## src/rtl/sw_array_ctrl.sv

```systemverilog
// -----------------------------------------------------------------------------
// sw_array_ctrl
//
// Sequencer for a linear systolic array of Smith-Waterman PE cells. The query
// is already loaded, one character per PE. This block streams the target
// sequence into PE0 over a valid/ready handshake and drives the array-wide
// enable/lock/newLine controls. It records which PEs hold real cells, keeps
// the running maximum of their scores over the pass, and reports the final
// local-alignment score.
//
// Ports:
//   clk, rst          clock, asynchronous active-low reset
//   start             one-cycle pulse, begins a pass (honoured only in IDLE)
//   t_len, s_len      target length / active query length, sampled on start
//   t_valid, t_data   target character stream (A=0, C=1, G=2, T=3)
//   t_ready           target character consumed this cycle
//   pe_enable         array enable (0 clears all PE state)
//   pe_lock           array stall
//   pe_newLine        newLineIn to PE0 (first target character)
//   pe_t              tIn to PE0
//   pe_v              flattened vOut of every PE, PE i at [i*W +: W]
//   busy              pass in progress
//   done              one-cycle pulse, score valid
//   score             best local score of the last pass
// -----------------------------------------------------------------------------
`ifndef V_E_F_Bit
`define V_E_F_Bit 16
`endif

module sw_array_ctrl #(
  parameter int PE_NUM  = 64,
  parameter int LEN_BIT = 16,
  localparam int SW     = $clog2(PE_NUM) + 1,
  localparam int VW     = `V_E_F_Bit
) (
  input  logic                 clk,
  input  logic                 rst,
  input  logic                 start,
  input  logic [LEN_BIT-1:0]   t_len,
  input  logic [SW-1:0]        s_len,
  input  logic                 t_valid,
  input  logic [1:0]           t_data,
  output logic                 t_ready,
  output logic                 pe_enable,
  output logic                 pe_lock,
  output logic                 pe_newLine,
  output logic [1:0]           pe_t,
  input  logic [PE_NUM*VW-1:0] pe_v,
  output logic                 busy,
  output logic                 done,
  output logic [VW-1:0]        score
);

  typedef enum logic [1:0] {IDLE, RUN, DRAIN, DONE} state_t;

  state_t              state, nextState;
  logic [LEN_BIT-1:0]  tLenQ;
  logic [SW-1:0]       sLenQ;
  logic [LEN_BIT-1:0]  cnt;
  logic [SW-1:0]       dcnt;
  logic [PE_NUM-1:0]   validSr;
  logic [VW-1:0]       best;
  logic [VW-1:0]       mmax;
  logic [VW-1:0]       bestNext;
  logic [SW-1:0]       sLenClamped;
  logic                lastChar;
  logic                lastDrain;

  assign lastChar    = (cnt == tLenQ - LEN_BIT'(1));
  assign lastDrain   = (dcnt == SW'(PE_NUM - 1));
  assign sLenClamped = (s_len > SW'(PE_NUM)) ? SW'(PE_NUM) : s_len;

  // ---------------------------------------------------------------------------
  // State register
  // ---------------------------------------------------------------------------
  // NOTE: sequential state uses non-blocking assignments so every flop samples
  // pre-edge values regardless of process evaluation order.
  always_ff @(posedge clk or negedge rst) begin
    if (!rst) state <= IDLE;
    else      state <= nextState;
  end

  // ---------------------------------------------------------------------------
  // Next-state logic
  // ---------------------------------------------------------------------------
  // NOTE: every combinational output gets a default first so no path leaves it
  // unassigned, which would infer a latch.
  always_comb begin
    nextState = state;
    case (state)
      IDLE:    if (start) nextState = (t_len == '0) ? DONE : RUN;
      RUN:     if (t_valid && lastChar) nextState = DRAIN;
      DRAIN:   if (lastDrain) nextState = DONE;
      DONE:    nextState = IDLE;
      default: nextState = IDLE;
    endcase
  end

  // ---------------------------------------------------------------------------
  // Output decode (from the state register and the target handshake)
  // ---------------------------------------------------------------------------
  always_comb begin
    t_ready    = 1'b0;
    pe_lock    = 1'b0;
    pe_enable  = 1'b0;
    pe_newLine = 1'b0;
    pe_t       = 2'd0;
    busy       = 1'b0;
    done       = 1'b0;
    case (state)
      RUN: begin
        pe_enable  = 1'b1;
        busy       = 1'b1;
        t_ready    = t_valid;
        pe_lock    = !t_valid;
        pe_newLine = t_valid && (cnt == '0);
        pe_t       = t_valid ? t_data : 2'd0;
      end
      DRAIN: begin
        pe_enable = 1'b1;
        busy      = 1'b1;
      end
      DONE: begin
        pe_enable = 1'b1;
        done      = 1'b1;
      end
      default: ;
    endcase
  end

  // ---------------------------------------------------------------------------
  // Best valid cell this cycle. Only PEs inside the active query that hold a
  // real cell take part; anything else on pe_v is stale or cleared state.
  // ---------------------------------------------------------------------------
  always_comb begin
    mmax = '0;
    for (int i = 0; i < PE_NUM; i++) begin
      if (validSr[i] && (i < int'(sLenQ)) && (pe_v[i*VW +: VW] > mmax))
        mmax = pe_v[i*VW +: VW];
    end
  end

  assign bestNext = (mmax > best) ? mmax : best;

  // ---------------------------------------------------------------------------
  // Datapath: counters, validity shift register, best/score.
  // validSr shifts in lockstep with the array: a cell enters PE0 on a consumed
  // character and moves one PE per unlocked cycle.
  // ---------------------------------------------------------------------------
  always_ff @(posedge clk or negedge rst) begin
    if (!rst) begin
      tLenQ   <= '0;
      sLenQ   <= '0;
      cnt     <= '0;
      dcnt    <= '0;
      validSr <= '0;
      best    <= '0;
      score   <= '0;
    end else begin
      case (state)
        IDLE: begin
          validSr <= '0;
          if (start) begin
            tLenQ <= t_len;
            sLenQ <= sLenClamped;
            best  <= '0;
            cnt   <= '0;
            // An empty target goes straight to DONE, so score is loaded here.
            if (t_len == '0) score <= '0;
          end
        end
        RUN: begin
          if (t_valid) begin
            cnt     <= cnt + LEN_BIT'(1);
            validSr <= (validSr << 1) | PE_NUM'(1);
            best    <= bestNext;
            if (lastChar) dcnt <= '0;
          end
        end
        DRAIN: begin
          validSr <= validSr << 1;
          best    <= bestNext;
          dcnt    <= dcnt + SW'(1);
          // Score takes the final drain cycle's contribution as it enters DONE.
          if (lastDrain) score <= bestNext;
        end
        DONE: begin
          validSr <= validSr << 1;
        end
        default: ;
      endcase
    end
  end

endmodule
```

## config.mk

```make
export PLATFORM = asap7
export DESIGN_NAME = sw_array_ctrl
export DESIGN_NICKNAME = d
export VERILOG_FILES = /design/src/rtl/sw_array_ctrl.sv
export SDC_FILE = /design/constraint.sdc
export NUM_CORES = 2
export LEC_CHECK = 0
export BUFFER_PORTS_ARGS = -buffer_cell BUFx4_ASAP7_75t_R
export CORE_MARGIN = 1.5
export CORE_UTILIZATION = 62
export CORNER = TC
export DETAILED_ROUTE_END_ITERATION = 10
export GPL_TIMING_DRIVEN = 0
export PLACE_DENSITY = 0.85
export SYNTH_ARGS = -nofsm -noshare
export SYNTH_HDL_FRONTEND = slang
export SYNTH_SLANG_ARGS = --single-unit
```

## constraint.sdc

```tcl
# times in ps, capacitances in fF
create_clock -name clk -period 28330 [get_ports clk]
set_clock_uncertainty 10 [all_clocks]
set_input_delay 4249.5 -clock clk [delete_from_list [all_inputs] [get_ports clk]]
set_output_delay 4249.5 -clock clk [all_outputs]
set_load 5 [all_outputs]
```

# Word-level counts from Yosys, hierarchy flattened
# Index checks and enable logic that the tools add are counted.
# word_totals
regBits,144
latch_bits,0
ramBits,0
mem_bits_ro,0
inputBits,1053
output_inout_bits,24
elab_cells,392
memories,0
# classes
addsub,3
mul,0
div_mod_pow,0
n_lt_le_gt_ge,130
n_eq_ne,11
shift,0
muxes,93
bitwise,0
n_reduce_logical,147
# ops
cell,n
16-bit two-way mux,71
16-bit > comparator,64
"6-bit by 7-bit less-than comparator with 1-bit output, first input constant",32
64-bit case mux with 3 select lines,1
1-bit logical AND,130
"5-bit by 7-bit less-than comparator with 1-bit output, first input constant",16
64-bit two-way mux,1
16-bit case mux with 2 select lines,2
"4-bit by 7-bit less-than comparator with 1-bit output, first input constant",8
16-bit case mux with 3 select lines,1
16-bit logical NOT,2
"3-bit by 7-bit less-than comparator with 1-bit output, first input constant",4
7-bit two-way mux,3
"16-bit by 1-bit adder with 16-bit output, second input constant",1
16-bit equality test,1
"16-bit by 1-bit > comparator with 1-bit output, second input constant",1
"16-bit by 1-bit subtractor with 16-bit output, second input constant",1
"1-bit by 7-bit less-than comparator with 1-bit output, first input constant",2
"2-bit by 7-bit less-than comparator with 1-bit output, first input constant",2
7-bit case mux with 2 select lines,1
2-bit two-way mux,6
"2-bit != test, second input constant",6
3-bit AND reduction,4
2-bit case mux with 4 select lines,1
14 further kinds,23

# Longest topological paths before layout
# logic_depth
ltp_word,197
depth_mapped,475

# Least setup slack after synthesis
# No wires, ideal clock.
# synth_timing
kind,input to register
start,in pe_v[0]
end,reg best[10]
setup_time_ps,8.6
arrival_time_ps,18495.1
t_required_ps,28311.4
path_slack_ps,9816.2
cell_stages,435
n_path_buf,83
cell_sequence,BUFx6f -> OR4x1 -> OR2x2 -> OA21x2 -> BUFx6f -> AO32x1 -> AOI221x1 -> AND4x1 -> AOI221x1 -> BUFx6f -> AO222x2 -> OAI21x1 -> AND5x1 -> AO221x1 -> AOI221x1 -> BUFx3 -> OR4x1 -> OA211x2 -> [... 399 more ...] -> AO21x2 -> BUFx6f -> AND3x1 -> AOI21x1 -> AO22x1 -> OR4x1 -> AO211x2 -> AO211x2 -> BUFx6f -> BUFx6f -> NAND3x1 -> AND4x1 -> AND5x1 -> NAND2x1 -> OA211x2 -> BUFx6f -> OA211x2 -> AO221x2
# synth_between
elab_chain_cells,196
# synth_rtl
item,line,text
"start, declared",48,"input logic [PE_NUM*VW-1:0] pe_v,"
16-bit by 1-bit > comparator with 1-bit output,138,if (validSr[i] && (i < int'(sLenQ)) && (pe_v[i*VW +: VW] > mmax))
1-bit logical AND,138,
16-bit two-way mux *,138,
16-bit > comparator,138,
1-bit logical AND,138,
16-bit two-way mux *,138,
16-bit > comparator,138,
1-bit logical AND,138,
[... 180 more ...],-,
16-bit two-way mux *,138,
16-bit > comparator,138,
1-bit logical AND,138,
16-bit two-way mux *,138,
16-bit > comparator,143,assign bestNext = (mmax > best) ? mmax : best;
16-bit two-way mux *,143,
16-bit two-way mux,173,if (t_valid) begin
16-bit case mux with 3 select lines *,160,case (state)
"end signal, assigned",176,best <= bestNext;
"end signal, assigned",182,best <= bestNext;
"end, declared",62,logic [VW-1:0] best;
# Mark *: on every way between the ends. The rest lies on a longest branch, timed or not. The select of a mux whose other input is x is not followed.
# A chain may end at the register's enable or synchronous reset.

# Worst setup path after layout
# layout_timing
start,in pe_v[2]
end,reg score[1]
# layout_between
elab_chain_cells,196
# layout_rtl
item,line,text
16-bit by 1-bit > comparator with 1-bit output,138,
1-bit logical AND,138,
16-bit two-way mux *,138,
16-bit > comparator,138,
1-bit logical AND,138,
16-bit two-way mux *,138,
16-bit > comparator,138,
1-bit logical AND,138,
[... 180 more ...],-,
16-bit two-way mux *,138,
16-bit > comparator,138,
1-bit logical AND,138,
16-bit two-way mux *,138,
16-bit > comparator,143,
16-bit two-way mux *,143,
16-bit two-way mux *,185,if (lastDrain) score <= bestNext;
16-bit case mux with 2 select lines *,160,
"end signal, assigned",185,
"end, declared",51,output logic [VW-1:0] score
# Marks and branches as above.

==> results_dict.tcl <==
set metrics [dict create \
    die_width_um 49.33 \
    cpMaxStageDelayCell "OR5x2" \
    crit_fanout 10 \
    viasPerCell 9.622 \
    synth_area_leaders "XNOR2x2 (6.3%), AO211x2 (5.9%), OA211x2 (5.1%)" \
    clock_path_buffers 2 \
    port_buffers 991 \
    grt_max_degree 53 \
    drcViolationCount 0 \
    ios 1077 \
    worst_ep_arrival_time_ps 20005 \
    synthFlopType "DFFASRHQNx1" \
    gp_congestion 0.6937 \
    die_area_um2 2433 \
    firstDrtPassIters 5 \
    post_cts_resize_count 0 \
    crit_required_ps 28384 \
    synth_comb_area_leader "compound AO/OA/AOI/OAI gates" \
    path_class "primary input to register" \
    drv_slew 0 \
    synth_compound_area_share_pct 43.45 \
    wl_um 42830 \
    cts_tree "built" \
    die_h_um 49.33 \
    netlist_instances 11630 \
    htreeDepth 4 \
    wl_per_cell_um 3.239 \
    syn_area_um2 1331 \
    row_count 171 \
    antennaDiodeCount 0 \
    cts_root_buf "BUFx16f" \
    clock_sinks 144 \
    via_count 127200 \
    worst_pin_slew_ps 144.7 \
    ant_nets 0 \
    cp-end-kind "register" \
    area_delta_synth_final_pct 9.864 \
    synth.ff_latch_count 144 \
    finalSetupViolCount 0 \
    max-cap-violations 0 \
    cp_slowest_stage_delay_ps 69 \
    grt_pass1_vias 112300 \
    hold_buffers 0 \
    fmax_mhz 50.12 \
    first_iter_violations 3440 \
    seq_area_frac_synth_pct 4.102 \
    fin_crit_sh_pct 70.42 \
    yosys.area_share.simple_pct 32.70 \
    clkTransAtPathRegs_ps 15 \
    rsz0062_at_grt "false" \
    core_um2 2137 \
    synth.distinct_cells 74 \
    synth_warnings 1 \
    postCtsSetupBuffers 0 \
    start_util_pct 62.27 \
    syn_avg_cell_area_um2 0.1144 \
    fin_tns_setup_ps 0 \
    outcome "finished clean" \
    synth_top_area_share_pct 6.340 \
    grt_pass1_wl_um 62250 \
    synth_xor_area_share_pct 7.587 \
    slew-limit-headroom_pct 54.77 \
    fin_crit_ps 19951 \
    synth.largest_area_cell "XNOR2x2" \
    startpoint_type "primary input" \
    clk_latency_ps 77 \
    final_layout_size_suffix_gt1_share_pct 48.63 \
    grt_use_total_pct 19.81 \
    ys_async_sr_fraction_pct 100.0 \
    nNetsFinal 13840 \
    cp_common_cell "BUFx6f" \
    synth_fa_ha_area_share_pct 2.093 \
    hold_class "register to register" \
    dpl.hpwl_um 36890 \
    grt_overflow 0 \
    final_hold_viol_count 0 \
    cts_buffers 17 \
]
final cells by class:
type	count	area [um2]
Fill cell	11140	674.8
Tie cell	144	6.299
Inverter	1013	44.67
Clock inverter	13	2.479
Tap cell	428	12.48
Sequential cell	144	54.59
Timing Repair Buffer	994	102.3
Buffer	679	89.19
Multi-Input combinational cell	9791	1142
Clock buffer	19	7.698
cell usage after synthesis, types with 112 or more instances:
cell / instances
AO21x2: 201
BUFx6f: 313
INVx1: 1006
AO32x1: 124
AOI211x1: 130
AO211x2: 334
OA211x2: 586
OR4x1: 183
OAI21x1: 404
OA21x2: 609
AND2x2: 704
DFFASRHQNx1: 144
XNOR2x2: 526
OR3x1: 576
AND4x1: 112
AND3x1: 500
AO21x1: 775
AO22x1: 218
AOI21x1: 356
MAJx2: 180
AND4x2: 121
AOI22x1: 172
OR2x2: 306
AO221x1: 151
NOR2x1: 379
NAND2x1: 701
worst paths after layout:
| check | start | end | slack [ps] | cells after the start |
|---|---|---|---|---|
| max | pe_v[2] | score[1] | 8379 | 428 |
| min | validSr[21] | validSr[21] | 49 | 1 |
| max reg2reg | sLenQ[5] | score[1] | 12484 | 427 |
| min reg2reg | validSr[21] | validSr[21] | 49 | 1 |
| max in group asynchronous | rst | validSr[25] | 23926 | 4 |
| min in group asynchronous | rst | score[1] | 4173 | 1 |
stage by stage:
stage / area [um2] / util [%] / std cells / hold slack (ps) / setup WS, ps
2_1_floorplan: 1337 / - / 11770 / 46.72 / 9816
3_3_place_gp: 1450 / 67.89 / 13190 / 48.35 / 8716
3_5_place_dp: 1452 / 67.94 / 13190 / 49.17 / 8582
4_1_cts: 1462 / 68.42 / 13230 / 49.14 / 8637
5_1_grt: 1462 / 68.42 / 13230 / 50.56 / 8124
6_report: 1462 / 68.42 / 13230 / 49.44 / 8379
kinds of logic (layout without fill, tap and decap cells):
kind of cell | Yosys count | in the layout
adders and majority gates | 209 | 209
buffers and inverters | 1692 | 2718
AOI/OAI and AO/OA | 4510 | 4510
and+or+nand+nor | 4446 | 4446
other | 1 | 144
DFF | 144 | 144
xor gates and xnor gates | 626 | 626
cell usage in the layout, fill, tap and decap left out, types with 130 or more instances in the layout:
master,count
OAI21x1,404
AO22x1,218
OR4x1,183
AO221x1,151
INVx1,1006
OR2x2,306
OA21x2,609
NOR2x1,379
BUFx6f,313
TIEHIx1,144
AOI211x1,130
MAJx2,180
OA211x2,586
DFFASRHQNx1,144
NAND2x1,701
AO211x2,334
AOI22x1,172
AND2x2,704
BUFx4,1012
AND3x1,500
AOI21x1,356
XNOR2x2,526
OR3x1,576
AO21x1,775
AO21x2,201
sequential cells by signal (all words and copies together) (netlist names):
signal and flops:
validSr 64, tLenQ 16, best 16, cnt 16, score 16, sLenQ 7
state 2, dcnt 7
metal layers:
layer	track usage, %	vias to the layer above	wire (um)
M1	-	45820	-
M2	39.96	67180	12230
M3	40.48	12360	20330
M4	8.252	1743	7228
M5	7.542	112	2817
M6	0.1862	38	103
M7	0.4389	-	119
critical path, delay by kind of cell:
kind / cells / cell delay [ps]
compound gates: 166 / 5875
xor+xnor: 31 / 1216
fa+ha+maj: 2 / 80
buf+inv: 75 / 2065
simple gates: 154 / 6287
Power is not shown: default switching activity piles up to over one toggle a cycle in this logic, so the estimate is an artifact.
